<file path="config.mk">
export PLATFORM = ihp-sg13g2
export DESIGN_NAME = dram_ctrl_4164_flat
export DESIGN_NICKNAME = d
export VERILOG_FILES = /design/src/rtl/dram_ctrl_4164_if.sv /design/src/rtl/dram_ctrl_4164.sv /design/src/flat_wrapper.sv
export SDC_FILE = /design/constraint.sdc
export NUM_CORES = 1
export LEC_CHECK = 0
export BUFFER_PORTS_ARGS = -buffer_cell sg13g2_buf_2
export CORE_ASPECT_RATIO = 0.75
export CORE_UTILIZATION = 24
export DETAILED_ROUTE_END_ITERATION = 10
export MAX_ROUTING_LAYER = Metal4
export PLACE_DENSITY = 0.48
export SKIP_CTS_REPAIR_TIMING = 1
export SYNTH_ARGS = -nofsm -noshare
export SYNTH_HDL_FRONTEND = slang
export SYNTH_SLANG_ARGS = --single-unit
</file>
<file path="constraint.sdc">
create_clock -name clk -period 1.6 [get_ports clk]
set_input_delay 0.4 -clock clk [delete_from_list [all_inputs] [get_ports clk]]
set_output_delay 0.4 -clock clk [all_outputs]
set_load 0.01 [all_outputs]
</file>
<file path="src/rtl/dram_ctrl_4164_if.sv">
// dram_ctrl_4164_if: CPU-side byte access bus of the 4164 DRAM controller
// Signals: req/we/addr/wdata (requester -> controller), rdata/ack/busy (controller -> requester).
// Modports: master = CPU side, slave = controller side.
interface dram_ctrl_4164_if;
    logic        req;
    logic        we;
    logic [15:0] addr;
    logic [7:0]  wdata;
    logic [7:0]  rdata;
    logic        ack;
    logic        busy;
    modport master (output req, we, addr, wdata, input rdata, ack, busy);
    modport slave (input req, we, addr, wdata, output rdata, ack, busy);
endinterface

</file>
<file path="src/rtl/dram_ctrl_4164.sv">
// dram_ctrl_4164: turns single-byte CPU requests into 4164 RAS/CAS/WE sequences with RAS-only refresh
// Ports: clk, rst (synchronous, active high); bus (slave modport): req/we/addr/wdata in, rdata/ack/busy out;
//        ram_a/ram_nras/ram_ncas/ram_nwe/ram_d drive the eight-device bank, ram_q returns its read data.
module dram_ctrl_4164 #(
    parameter int RCD_CYCLES       = 2,
    parameter int CAS_CYCLES       = 3,
    parameter int RP_CYCLES        = 2,
    parameter int REF_RAS_CYCLES   = 3,
    parameter int REFRESH_INTERVAL = 234
) (
    input  logic             clk,
    input  logic             rst,
    dram_ctrl_4164_if.slave  bus,
    output logic [7:0]       ram_a,
    output logic             ram_nras,
    output logic             ram_ncas,
    output logic             ram_nwe,
    output logic [7:0]       ram_d,
    input  logic [7:0]       ram_q
);
    typedef enum logic [2:0] {IDLE, ROW, RAS, COL, CAS, PRE, REF_ROW, REF_RAS} state_t;
    // Timed states load cnt with their length minus one and leave when it reaches zero.
    localparam logic [7:0]  RCD_L  = 8'(RCD_CYCLES - 1);
    localparam logic [7:0]  CAS_L  = 8'(CAS_CYCLES - 1);
    localparam logic [7:0]  RP_L   = 8'(RP_CYCLES - 1);
    localparam logic [7:0]  RRAS_L = 8'(REF_RAS_CYCLES - 1);
    localparam logic [15:0] REF_L  = 16'(REFRESH_INTERVAL - 1);
    state_t      state, nxt, dispatch;
    logic [7:0]  cnt, cnt_nxt, ref_row, wd_q;
    logic [15:0] a_q, a_n, timer;
    logic        we_q, pending, last, accept, expire, ref_done;
    always_comb begin
        last     = cnt == 8'd0;
        // The end of precharge makes the same decision as IDLE, so a held request
        // is taken without an extra idle clock.
        dispatch = pending ? REF_ROW : (bus.req ? ROW : IDLE);
        accept   = (state == IDLE || (state == PRE && last)) && !pending && bus.req;
        expire   = timer == REF_L;
        ref_done = state == REF_RAS && last;
        a_n      = accept ? bus.addr : a_q;
        nxt      = state;
        cnt_nxt  = cnt - 8'd1;
        case (state)
            IDLE:    nxt = dispatch;
            ROW:     begin nxt = RAS; cnt_nxt = RCD_L; end
            RAS:     nxt = last ? COL : RAS;
            COL:     begin nxt = CAS; cnt_nxt = CAS_L; end
            CAS:     begin nxt = last ? PRE : CAS; cnt_nxt = last ? RP_L : cnt - 8'd1; end
            PRE:     nxt = last ? dispatch : PRE;
            REF_ROW: begin nxt = REF_RAS; cnt_nxt = RRAS_L; end
            REF_RAS: begin nxt = last ? PRE : REF_RAS; cnt_nxt = last ? RP_L : cnt - 8'd1; end
            default: nxt = IDLE;
        endcase
    end
    // Outputs are registered from the next state so they line up with the state they belong to.
    always_ff @(posedge clk) begin
        if (rst) begin
            state     <= IDLE;
            cnt       <= '0;
            a_q       <= '0;
            we_q      <= 1'b0;
            wd_q      <= '0;
            timer     <= '0;
            pending   <= 1'b0;
            ref_row   <= '0;
            ram_a     <= '0;
            ram_nras  <= 1'b1;
            ram_ncas  <= 1'b1;
            ram_nwe   <= 1'b1;
            ram_d     <= '0;
            bus.rdata <= '0;
            bus.ack   <= 1'b0;
            bus.busy  <= 1'b0;
        end else begin
            state <= nxt;
            cnt   <= cnt_nxt;
            if (accept) begin
                a_q  <= bus.addr;
                we_q <= bus.we;
                wd_q <= bus.wdata;
            end
            timer     <= expire ? '0 : timer + 16'd1;
            // An expiry while already pending merges into the single flag.
            pending   <= expire || (pending && !ref_done);
            ref_row   <= ref_row + 8'(ref_done);
            ram_nras  <= !(nxt inside {RAS, COL, CAS, REF_RAS});
            ram_ncas  <= nxt != CAS;
            ram_nwe   <= !(we_q && (nxt == COL || nxt == CAS));
            ram_a     <= (nxt == ROW || nxt == RAS) ? a_n[7:0] :
                         (nxt == COL || nxt == CAS) ? a_n[15:8] :
                         (nxt == REF_ROW || nxt == REF_RAS) ? ref_row : ram_a;
            ram_d     <= (nxt == COL && we_q) ? wd_q : ram_d;
            bus.rdata <= (state == CAS && last && !we_q) ? ram_q : bus.rdata;
            bus.ack   <= state == CAS && last;
            bus.busy  <= nxt != IDLE;
        end
    end
endmodule
</file>
<file path="src/flat_wrapper.sv">
// flat-port wrapper written by rule: the top's interface ports become plain ports
module dram_ctrl_4164_flat 
#(
    parameter int RCD_CYCLES       = 2,
    parameter int CAS_CYCLES       = 3,
    parameter int RP_CYCLES        = 2,
    parameter int REF_RAS_CYCLES   = 3,
    parameter int REFRESH_INTERVAL = 234
)
  (clk, rst, ram_a, ram_nras, ram_ncas, ram_nwe, ram_d, ram_q, bus_req, bus_we, bus_addr, bus_wdata, bus_rdata, bus_ack, bus_busy);
  dram_ctrl_4164_if bus_i ();
  input  logic clk;
  input  logic rst;
  output logic [7:0] ram_a;
  output logic ram_nras;
  output logic ram_ncas;
  output logic ram_nwe;
  output logic [7:0] ram_d;
  input  logic [7:0] ram_q;
  input wire logic [$bits(bus_i.req)-1:0] bus_req;
  input wire logic [$bits(bus_i.we)-1:0] bus_we;
  input wire logic [$bits(bus_i.addr)-1:0] bus_addr;
  input wire logic [$bits(bus_i.wdata)-1:0] bus_wdata;
  output wire logic [$bits(bus_i.rdata)-1:0] bus_rdata;
  output wire logic [$bits(bus_i.ack)-1:0] bus_ack;
  output wire logic [$bits(bus_i.busy)-1:0] bus_busy;
  assign bus_i.req = bus_req;
  assign bus_i.we = bus_we;
  assign bus_i.addr = bus_addr;
  assign bus_i.wdata = bus_wdata;
  assign bus_rdata = bus_i.rdata;
  assign bus_ack = bus_i.ack;
  assign bus_busy = bus_i.busy;
  dram_ctrl_4164 #(.RCD_CYCLES(RCD_CYCLES), .CAS_CYCLES(CAS_CYCLES), .RP_CYCLES(RP_CYCLES), .REF_RAS_CYCLES(REF_RAS_CYCLES), .REFRESH_INTERVAL(REFRESH_INTERVAL)) u_core (.clk(clk), .rst(rst), .bus(bus_i), .ram_a(ram_a), .ram_nras(ram_nras), .ram_ncas(ram_ncas), .ram_nwe(ram_nwe), .ram_d(ram_d), .ram_q(ram_q));
endmodule
</file>
==> results of run 1 <==
[routing by layer]
metal | share of wire | track usage
Metal5 | 0 | -
Metal4 | 0.0043 | 0
Metal3 | 0.52 | 0.09430
Metal2 | 0.47 | 0.09703
[flip-flops by register name (all words and copies together) (netlist names)]
| name | flops |
|---|---|
| u_core.state | 3 |
| u_core.bus.ack | 1 |
| u_core.cnt | 8 |
| u_core.ram_nras | 1 |
| u_core.bus.busy | 1 |
| u_core.we_q | 1 |
| u_core.pending | 1 |
| u_core.a_q | 16 |
| u_core.ram_a | 8 |
| u_core.ram_d | 8 |
| u_core.timer | 16 |
| u_core.bus.rdata | 8 |
| u_core.wd_q | 8 |
| u_core.ram_ncas | 1 |
| u_core.ref_row | 8 |
| u_core.ram_nwe | 1 |
[cell usage after synthesis, types with 8 or more instances]
cell type and instances:
buf_1 24, or2_1 11, nand2_1 75, xor2_1 16, buf_4 11, nor2_1 43
inv_1 15, a21oi_1 49, a21oi_2 9, dfrbpq_1 90, nand4_1 14, nand3_1 33
xnor2_1 9, mux2_1 8, a22oi_1 9, nor2b_1 18, a221oi_1 14, nor3_1 9
o21ai_1 14
[cells by family after synthesis]
family / share of synthesized area
flip-flops: 0.4974
other: 0.0008187
XOR/XNOR: 0.04093
buffers and inverters: 0.07757
multiplexers: 0.02988
AND/OR/NAND/NOR: 0.2346
AO/OA/AOI/OAI: 0.1189
[per-stage QoR]
stage / power (µW) / worst slack, ns / hold slack [ns] / instance area, µm²
floorplan: 4852 / 0.08639 / 0.2702 / 9511
global placement: 5302 / 0.04728 / 0.2801 / 10050
detailed placement: 5292 / 0.01144 / 0.2807 / 10050
CTS: 7570 / -0.005355 / 0.2427 / 10840
global route: 8034 / -0.04761 / 0.2244 / 11000
finish: 7675 / 0.1025 / 0.2701 / 11000
[critical path, stage by stage, from the launching register on]
cell	delay, ns
dfrbpq_2	0.19
or4_2	0.28
o21ai_1	0.19
mux2_2	0.27
buf_1	0.09
nand4_1	0.06
nand3_1	0.13
a221oi_1	0.15
[power groups by stage]
| stage | logic (µW) | registers [µW] | clock network (µW) |
|---|---|---|---|
| after floorplan | 1300 | 3550 | 0 |
| after global placement | 1700 | 3600 | 0 |
| after detailed placement | 1690 | 3600 | 0 |
| after CTS | 1700 | 3570 | 2290 |
| after global routing | 2050 | 3600 | 2390 |
| final | 1860 | 3580 | 2240 |
[how the worst min path moves through the flow]
stage | cells past startpoint | to | slack, ns
2_1_floorplan | 1 | u_core.timer[0]$_SDFF_PP0_ | 0.27
5_1_grt | 3 | u_core.wd_q[1]$_SDFFE_PP0P_ | 0.22
6_report | 3 | u_core.wd_q[2]$_SDFFE_PP0P_ | 0.27
3_3_place_gp | 2 | u_core.ram_d[6]$_SDFFE_PP0P_ | 0.28
4_1_cts | 3 | u_core.wd_q[1]$_SDFFE_PP0P_ | 0.24
3_5_place_dp | 2 | u_core.ram_d[6]$_SDFFE_PP0P_ | 0.28
[area by class of cell]
class,instances,area [µm²],share of cell area
Clock inverter,6,32.66,0.002970
Inverter,15,81.65,0.007425
Timing Repair Buffer,145,1290,0.1173
Multi-Input combinational cell,375,3774,0.3432
Sequential cell,90,4416,0.4016
Tie cell,90,653.2,0.05940
Clock buffer,17,749.3,0.06814
==> results.toml, run 1 <==
[status]
status = "finished, violations left"
violations = "fanout limit"

[layout]
drive_gt1_frac = 0.1775
area_delta_synth_final_pct = 24.05
finalNonFillerCells = 738
layout_common_cells = "tiehi, dfrbpq_1, buf_2"
antenna_cells = 0
nNetsFinal = 770
fillCellCount = 2434
final_core_util = 0.3058
final_common_cell = "tiehi"

[clocking]
htreeDepth = 4
clkSinkCount = 90
path_clk_slew_ns = 0.03
numCtsBuffers = 17
clock_latency_ns = 0.30
tritoncts = "built"
root_buffer = "buf_8"
clock_path_buffers = 2

[grt]
grt_start_max_net_pins = 17
antenna_found_initial = 0
grt_pass1_wl_um = 27990
overflow = 0
grtUsageTotal = 0.06650
grt_pass1_vias = 4410

[timing]
fin_crit_ns = 1.498
final-max-slew-violation-count = 0
clock.fmax_mhz = 667.8
tightest_slew_ns = 0.2634
drv_fanout = 1
finalSetupViolations = 0
worst_slew_margin_rel = 0.8949
rsz0062_at_grt = "true"
fin_crit_sh = 0.9360
setup-tns-final_ns = 0
finClkSkew_ns = 0.01035
finalHoldViolCount = 0

[floorplanning]
io_pins = 65
nWellTaps = 0
fp.dieH_um = 201.4
fp.dieW_um = 256.9
floorplan.initialDensity = 0.2465
placementRows = 43
core_um2 = 35970
dieArea_um2 = 51760

[power_and_ir_drop]
pwr-share-comb = 0.242
p_leak_uw = 1.604
p_seq_frac = 0.466
p_sw_uw = 1920
netSwitchingFraction = 0.2501
powerDensity_nw_per_um2 = 698.0
ir_drop_uv = 17600
p_int_uw = 5754
clock_power_share = 0.292

[logic_synthesis]
synthesis.instances = 531
synth_area_um2 = 8865
yosysTopAreaCellShare = 0.4974
synth.largest_area_cell = "dfrbpq_1"
synth.avg_cell_area_um2 = 16.70
synth_area_leaders = "dfrbpq_1, nand2_1, a21oi_1"
synth_flop_cell = "dfrbpq_1"
ys_seq_elements = 90
ys_seq_area_frac = 0.4974
yosysWarnings = 1
ys_types = 39

[setup_path]
cp.arrival_ns = 1.65
end_kind = "register"
crit_path_start = "u_core.cnt[3]$_SDFF_PP0_"
reg2reg_from = "u_core.cnt[3]$_SDFF_PP0_"
critical_path_class = "reg -> reg"
rr_endpoint = "u_core.ram_a[3]$_SDFFE_PP0P_"
cp_max_fo = 6
rr_worst_depth = 7
worst-r2r-setup-slack_ns = 0.10
worstSetupStartpointType = "register"
crit_path_end = "u_core.ram_a[3]$_SDFFE_PP0P_"
crit_required_ns = 1.75

[routing]
wl_metal2_um = 8757
wirelength_um = 18450
drt_iter0_drc = 162
via_count = 4069
viasPerCell = 5.514
drcViolationCount = 0
drtPass1Iterations = 4
postRouteAntennaNets = 0
metal3_wirelength_um = 9614
wl_metal4_um = 79
drt-wirelength-per-cell_um = 25.00

[placed_design]
gp_congestion = 0.6044
dp.cells = 701
dp_hpwl_um = 14490
port_buffers = 64

[hold_path]
hold_class = "in -> reg"
worstHoldStart = "bus_wdata[2]"

[flow_run]
cap_violations = 0
Note: power is estimated with default switching activity, not from simulation.
==> run 2: changes to the inputs <==
CELL_PAD_IN_SITES_DETAIL_PLACEMENT = 0   (was unset)
CELL_PAD_IN_SITES_GLOBAL_PLACEMENT = 1   (was unset)
PLACE_DENSITY = 0.56   (was 0.48)
==> results.toml, run 2 (synthesis gave the netlist of run 1 again) <==
[status]
status = "finished, violations left"
violations = "fanout limit"

[floorplanning]
core_um2 = 35970
placementRows = 43
nWellTaps = 0
floorplan.initialDensity = 0.2465
fp.dieH_um = 201.4
io_pins = 65
fp.dieW_um = 256.9
dieArea_um2 = 51760

[routing]
drt_iter0_drc = 185
viasPerCell = 5.581
via_count = 4007
wirelength_um = 18330
drcViolationCount = 0
drtPass1Iterations = 4
postRouteAntennaNets = 0
drt-wirelength-per-cell_um = 25.53

[grt]
grtUsageTotal = 0.06746
antenna_found_initial = 0
grt_pass1_vias = 4394
overflow = 0
grt_start_max_net_pins = 17
grt_pass1_wl_um = 28480

[timing]
setup-tns-final_ns = 0
finalHoldViolCount = 0
clock.fmax_mhz = 662.8
fin_crit_ns = 1.509
finalSetupViolations = 0
drv_fanout = 1
rsz0062_at_grt = "true"
fin_crit_sh = 0.9429
worst_slew_margin_rel = 0.8697
tightest_slew_ns = 0.3268
final-max-slew-violation-count = 0
finClkSkew_ns = 0.007154

[placed_design]
dp_hpwl_um = 14520
gp_congestion = 0.5902
port_buffers = 64

[power_and_ir_drop]
powerDensity_nw_per_um2 = 698.3
p_leak_uw = 1.616
ir_drop_uv = 11140

[layout]
fillCellCount = 2430
area_delta_synth_final_pct = 22.10
nNetsFinal = 750
layout_common_cells = "dfrbpq_1, tiehi, nand2_1"
drive_gt1_frac = 0.1657
top_regs = "u_core.a_q x16, u_core.timer x16"
antenna_cells = 0
final_core_util = 0.3010

[clocking]
clock_latency_ns = 0.30
numCtsBuffers = 17
clkSinkCount = 90
clock_path_buffers = 2
root_buffer = "buf_8"
path_clk_slew_ns = 0.03
htreeDepth = 4
tritoncts = "built"

[setup_path]
rr_endpoint = "u_core.ram_a[4]$_SDFFE_PP0P_"
crit_path_start = "u_core.cnt[1]$_SDFF_PP0_"
rr_worst_depth = 7
cp_max_fo = 8
reg2reg_from = "u_core.cnt[1]$_SDFF_PP0_"
crit_path_end = "u_core.ram_a[4]$_SDFFE_PP0P_"
worst-r2r-setup-slack_ns = 0.09
crit_required_ns = 1.76
cp.arrival_ns = 1.67
worstSetupStartpointType = "register"
end_kind = "register"
critical_path_class = "reg -> reg"

[hold_path]
hold_class = "in -> reg"
whs_path_depth = 3

[flow_run]
cap_violations = 0
==> run 2: cell types whose count changed in the layout (fill, tap and decap cells not counted), sizes merged <==
cell and change:
buf -20
==> run 2: power by group <==
part	total, µW	switching (µW)	internal (µW)
Sequential	3570	140	3430
Combinational	1760	995	765
Clock	2230	722	1510
==> run 2: worst min-delay path by stage <==
| stage | startpoint | endpoint |
|---|---|---|
| finish | bus_wdata[2] | u_core.wd_q[2]$_SDFFE_PP0P_ |
| global route | bus_addr[15] | u_core.a_q[15]$_SDFF_PP0_ |
| CTS | ram_q[7] | u_core.bus.rdata[7]$_SDFFE_PP0P_ |
| detailed placement | u_core.wd_q[2]$_SDFFE_PP0P_ | u_core.ram_d[2]$_SDFFE_PP0P_ |
| global placement | u_core.wd_q[1]$_SDFFE_PP0P_ | u_core.ram_d[1]$_SDFFE_PP0P_ |
| floorplan | u_core.timer[0]$_SDFF_PP0_ | u_core.timer[0]$_SDFF_PP0_ |
==> run 2: area by class of cell <==
cell class,count,area (µm²),area share
Sequential cell,90,4409,0.4073
Clock buffer,17,749.3,0.06923
Clock inverter,6,32.66,0.003017
Tie cell,90,653.2,0.06034
Inverter,15,81.65,0.007543
Timing Repair Buffer,125,1127,0.1041
Multi-Input combinational cell,375,3772,0.3485
==> run 2: layer usage <==
metal	vias up	routed length (µm)	GRT usage	share of wire
Metal5	-	0	-	0
Metal2	1781	9074	0.1071	0.50
Metal1	2177	-	-	-
Metal3	49	8934	0.08783	0.49
Metal4	0	321	0.001453	0.018
==> run 2: worst max-delay path, stage by stage, from the launching register on <==
cell and delay, ns:
dfrbpq_1 0.22, or4_2 0.29, o21ai_1 0.18, mux2_2 0.27, buf_8 0.10, nand3_1 0.04, nand3_1 0.13, a221oi_1 0.15
==> run 2: per-stage QoR <==
step / hold slack, ns / setup WS (ns) / power [µW] / cell area (µm²) / cells
floorplan: 0.2702 / 0.08639 / 4852 / 9511 / 620
global placement: 0.2804 / 0.04764 / 5314 / 9994 / 692
detailed placement: 0.2844 / 0.01419 / 5319 / 9994 / 692
CTS: 0.2483 / 0.01637 / 7591 / 10780 / 715
global route: 0.2370 / -0.01522 / 7925 / 10820 / 718
finish: 0.2688 / 0.09129 / 7558 / 10820 / 718
==> run 3: changes to the inputs <==
BUFFER_PORTS_ARGS = unset   (was -buffer_cell sg13g2_buf_2)
DONT_BUFFER_PORTS = 1   (was unset)
PLACE_DENSITY = 0.51   (was 0.56)
clock period = 1.9 ns   (was 1.6 ns; I/O delays follow)
==> results.toml, run 3 (synthesis gave the netlist of run 1 again) <==
[power_and_ir_drop]
p_sw_uw = 1498
netSwitchingFraction = 0.2445
ir_drop_uv = 6191
powerDensity_nw_per_um2 = 614.4
pwr-share-comb = 0.198
power_uw = 6129
clock_power_share = 0.307
p_seq_frac = 0.495
p_leak_uw = 1.662
p_int_uw = 4629

[setup_path]
worstSetupStartpointType = "register"
cp_max_fo = 8
end_kind = "register"
cp.arrival_ns = 1.85
critical_path_class = "reg -> reg"
crit_path_start = "u_core.cnt[0]$_SDFF_PP0_"
crit_required_ns = 2.05
reg2reg_from = "u_core.cnt[0]$_SDFF_PP0_"

[clocking]
htreeDepth = 4
path_clk_slew_ns = 0.03
root_buffer = "buf_8"
clkSinkCount = 90
clock_path_buffers = 2
numCtsBuffers = 17
clock_latency_ns = 0.30
tritoncts = "built"

[placed_design]
dp_hpwl_um = 13710
gp_congestion = 0.5699
port_buffers = 0

[timing]
finalSetupViolations = 0
rsz0062_at_grt = "false"
drv_fanout = 1
tightest_slew_ns = 0.4294
finClkSkew_ns = 0.007735
setup-tns-final_ns = 0
fin_crit_ns = 1.699
clock.fmax_mhz = 588.6
finalHoldViolCount = 0
final-max-slew-violation-count = 0
worst_slew_margin_rel = 0.8287
fin_crit_sh = 0.8942

[routing]
top_layer = "Metal4"
drt_iter0_drc = 178
drt-wirelength-per-cell_um = 28.70
via_count = 3687
wl_metal2_um = 8960
wirelength_um = 18080
drtPass1Iterations = 4
metal3_wirelength_um = 8893
viasPerCell = 5.852
drcViolationCount = 0
wl_metal4_um = 230
postRouteAntennaNets = 0

[status]
status = "finished, violations left"
violations = "fanout limit"

[layout]
area_delta_synth_final_pct = 12.53
drive_gt1_frac = 0.06508
top_regs = "u_core.a_q x16, u_core.timer x16"
nNetsFinal = 662
antenna_cells = 0
layout_common_cells = "dfrbpq_1, tiehi, nand2_1"

[floorplanning]
io_pins = 65
fp.dieH_um = 201.4
nWellTaps = 0
fp.dieW_um = 256.9
dieArea_um2 = 51760
core_um2 = 35970
placementRows = 43
floorplan.initialDensity = 0.2465

[grt]
grt_pass1_vias = 4004
overflow = 0
antenna_found_initial = 0
grt_pass1_wl_um = 27710
grt_start_max_net_pins = 72
grtUsageTotal = 0.06670

[flow_run]
cap_violations = 0

[hold_path]
worstHoldStart = "rst"
hold_class = "in -> reg"
[run 3: changes by cell type in the layout (fill, tap and decap cells not counted), sizes merged]
cell,delta
buf,-88
[run 3: metal layers]
| metal | GRT usage | vias up |
|---|---|---|
| Metal1 | - | 2000 |
| Metal2 | 0.1082 | 1653 |
| Metal3 | 0.08617 | 34 |
| Metal4 | 0 | 0 |
| Metal5 | - | - |
[run 3: power by group through the flow]
stage	Combinational (µW)	Clock [µW]	Sequential [µW]
floorplan	1090	0	2990
global placement	1230	0	3070
detailed placement	1220	0	3070
CTS	1230	1940	3040
global route	1370	2020	3060
finish	1210	1880	3040
[run 3: layout make-up]
type	count	area, µm²
Multi-Input combinational cell	375	3761
Tie cell	90	653.2
Inverter	15	81.65
Timing Repair Buffer	37	288.5
Fill cell	2432	25990
Clock buffer	17	749.3
Clock inverter	6	32.66
Sequential cell	90	4409
[run 3: final timing paths]
path / endpoint / slack [ns] / depth (start not counted)
max: u_core.ram_a[4]$_SDFFE_PP0P_ / 0.20 / 6
min: u_core.bus.busy$_SDFF_PP0_ / 0.25 / 1
max reg2reg: u_core.ram_a[4]$_SDFFE_PP0P_ / 0.20 / 6
min reg2reg: u_core.ram_d[3]$_SDFFE_PP0P_ / 0.29 / 2
[run 3: stage by stage]
step	instances	cell area (µm²)	setup slack, ns	hold slack [ns]	utilization
after floorplan	620	9511	0.3677	0.2702	-
after global placement	607	9194	0.1990	0.2793	0.2556
after detailed placement	607	9194	0.2025	0.2834	0.2556
after CTS	630	9976	0.1881	0.2513	0.2774
after global routing	630	9976	0.04919	0.2414	0.2774
final	630	9976	0.2011	0.2478	0.2774
[run 3: critical path, stage by stage, from the launching register on]
cell      delay (ns)
dfrbpq_1        0.24
or4_2           0.32
nor2_1          0.22
a21oi_1         0.16
a21o_1          0.25
buf_1           0.18
a221oi_1        0.18
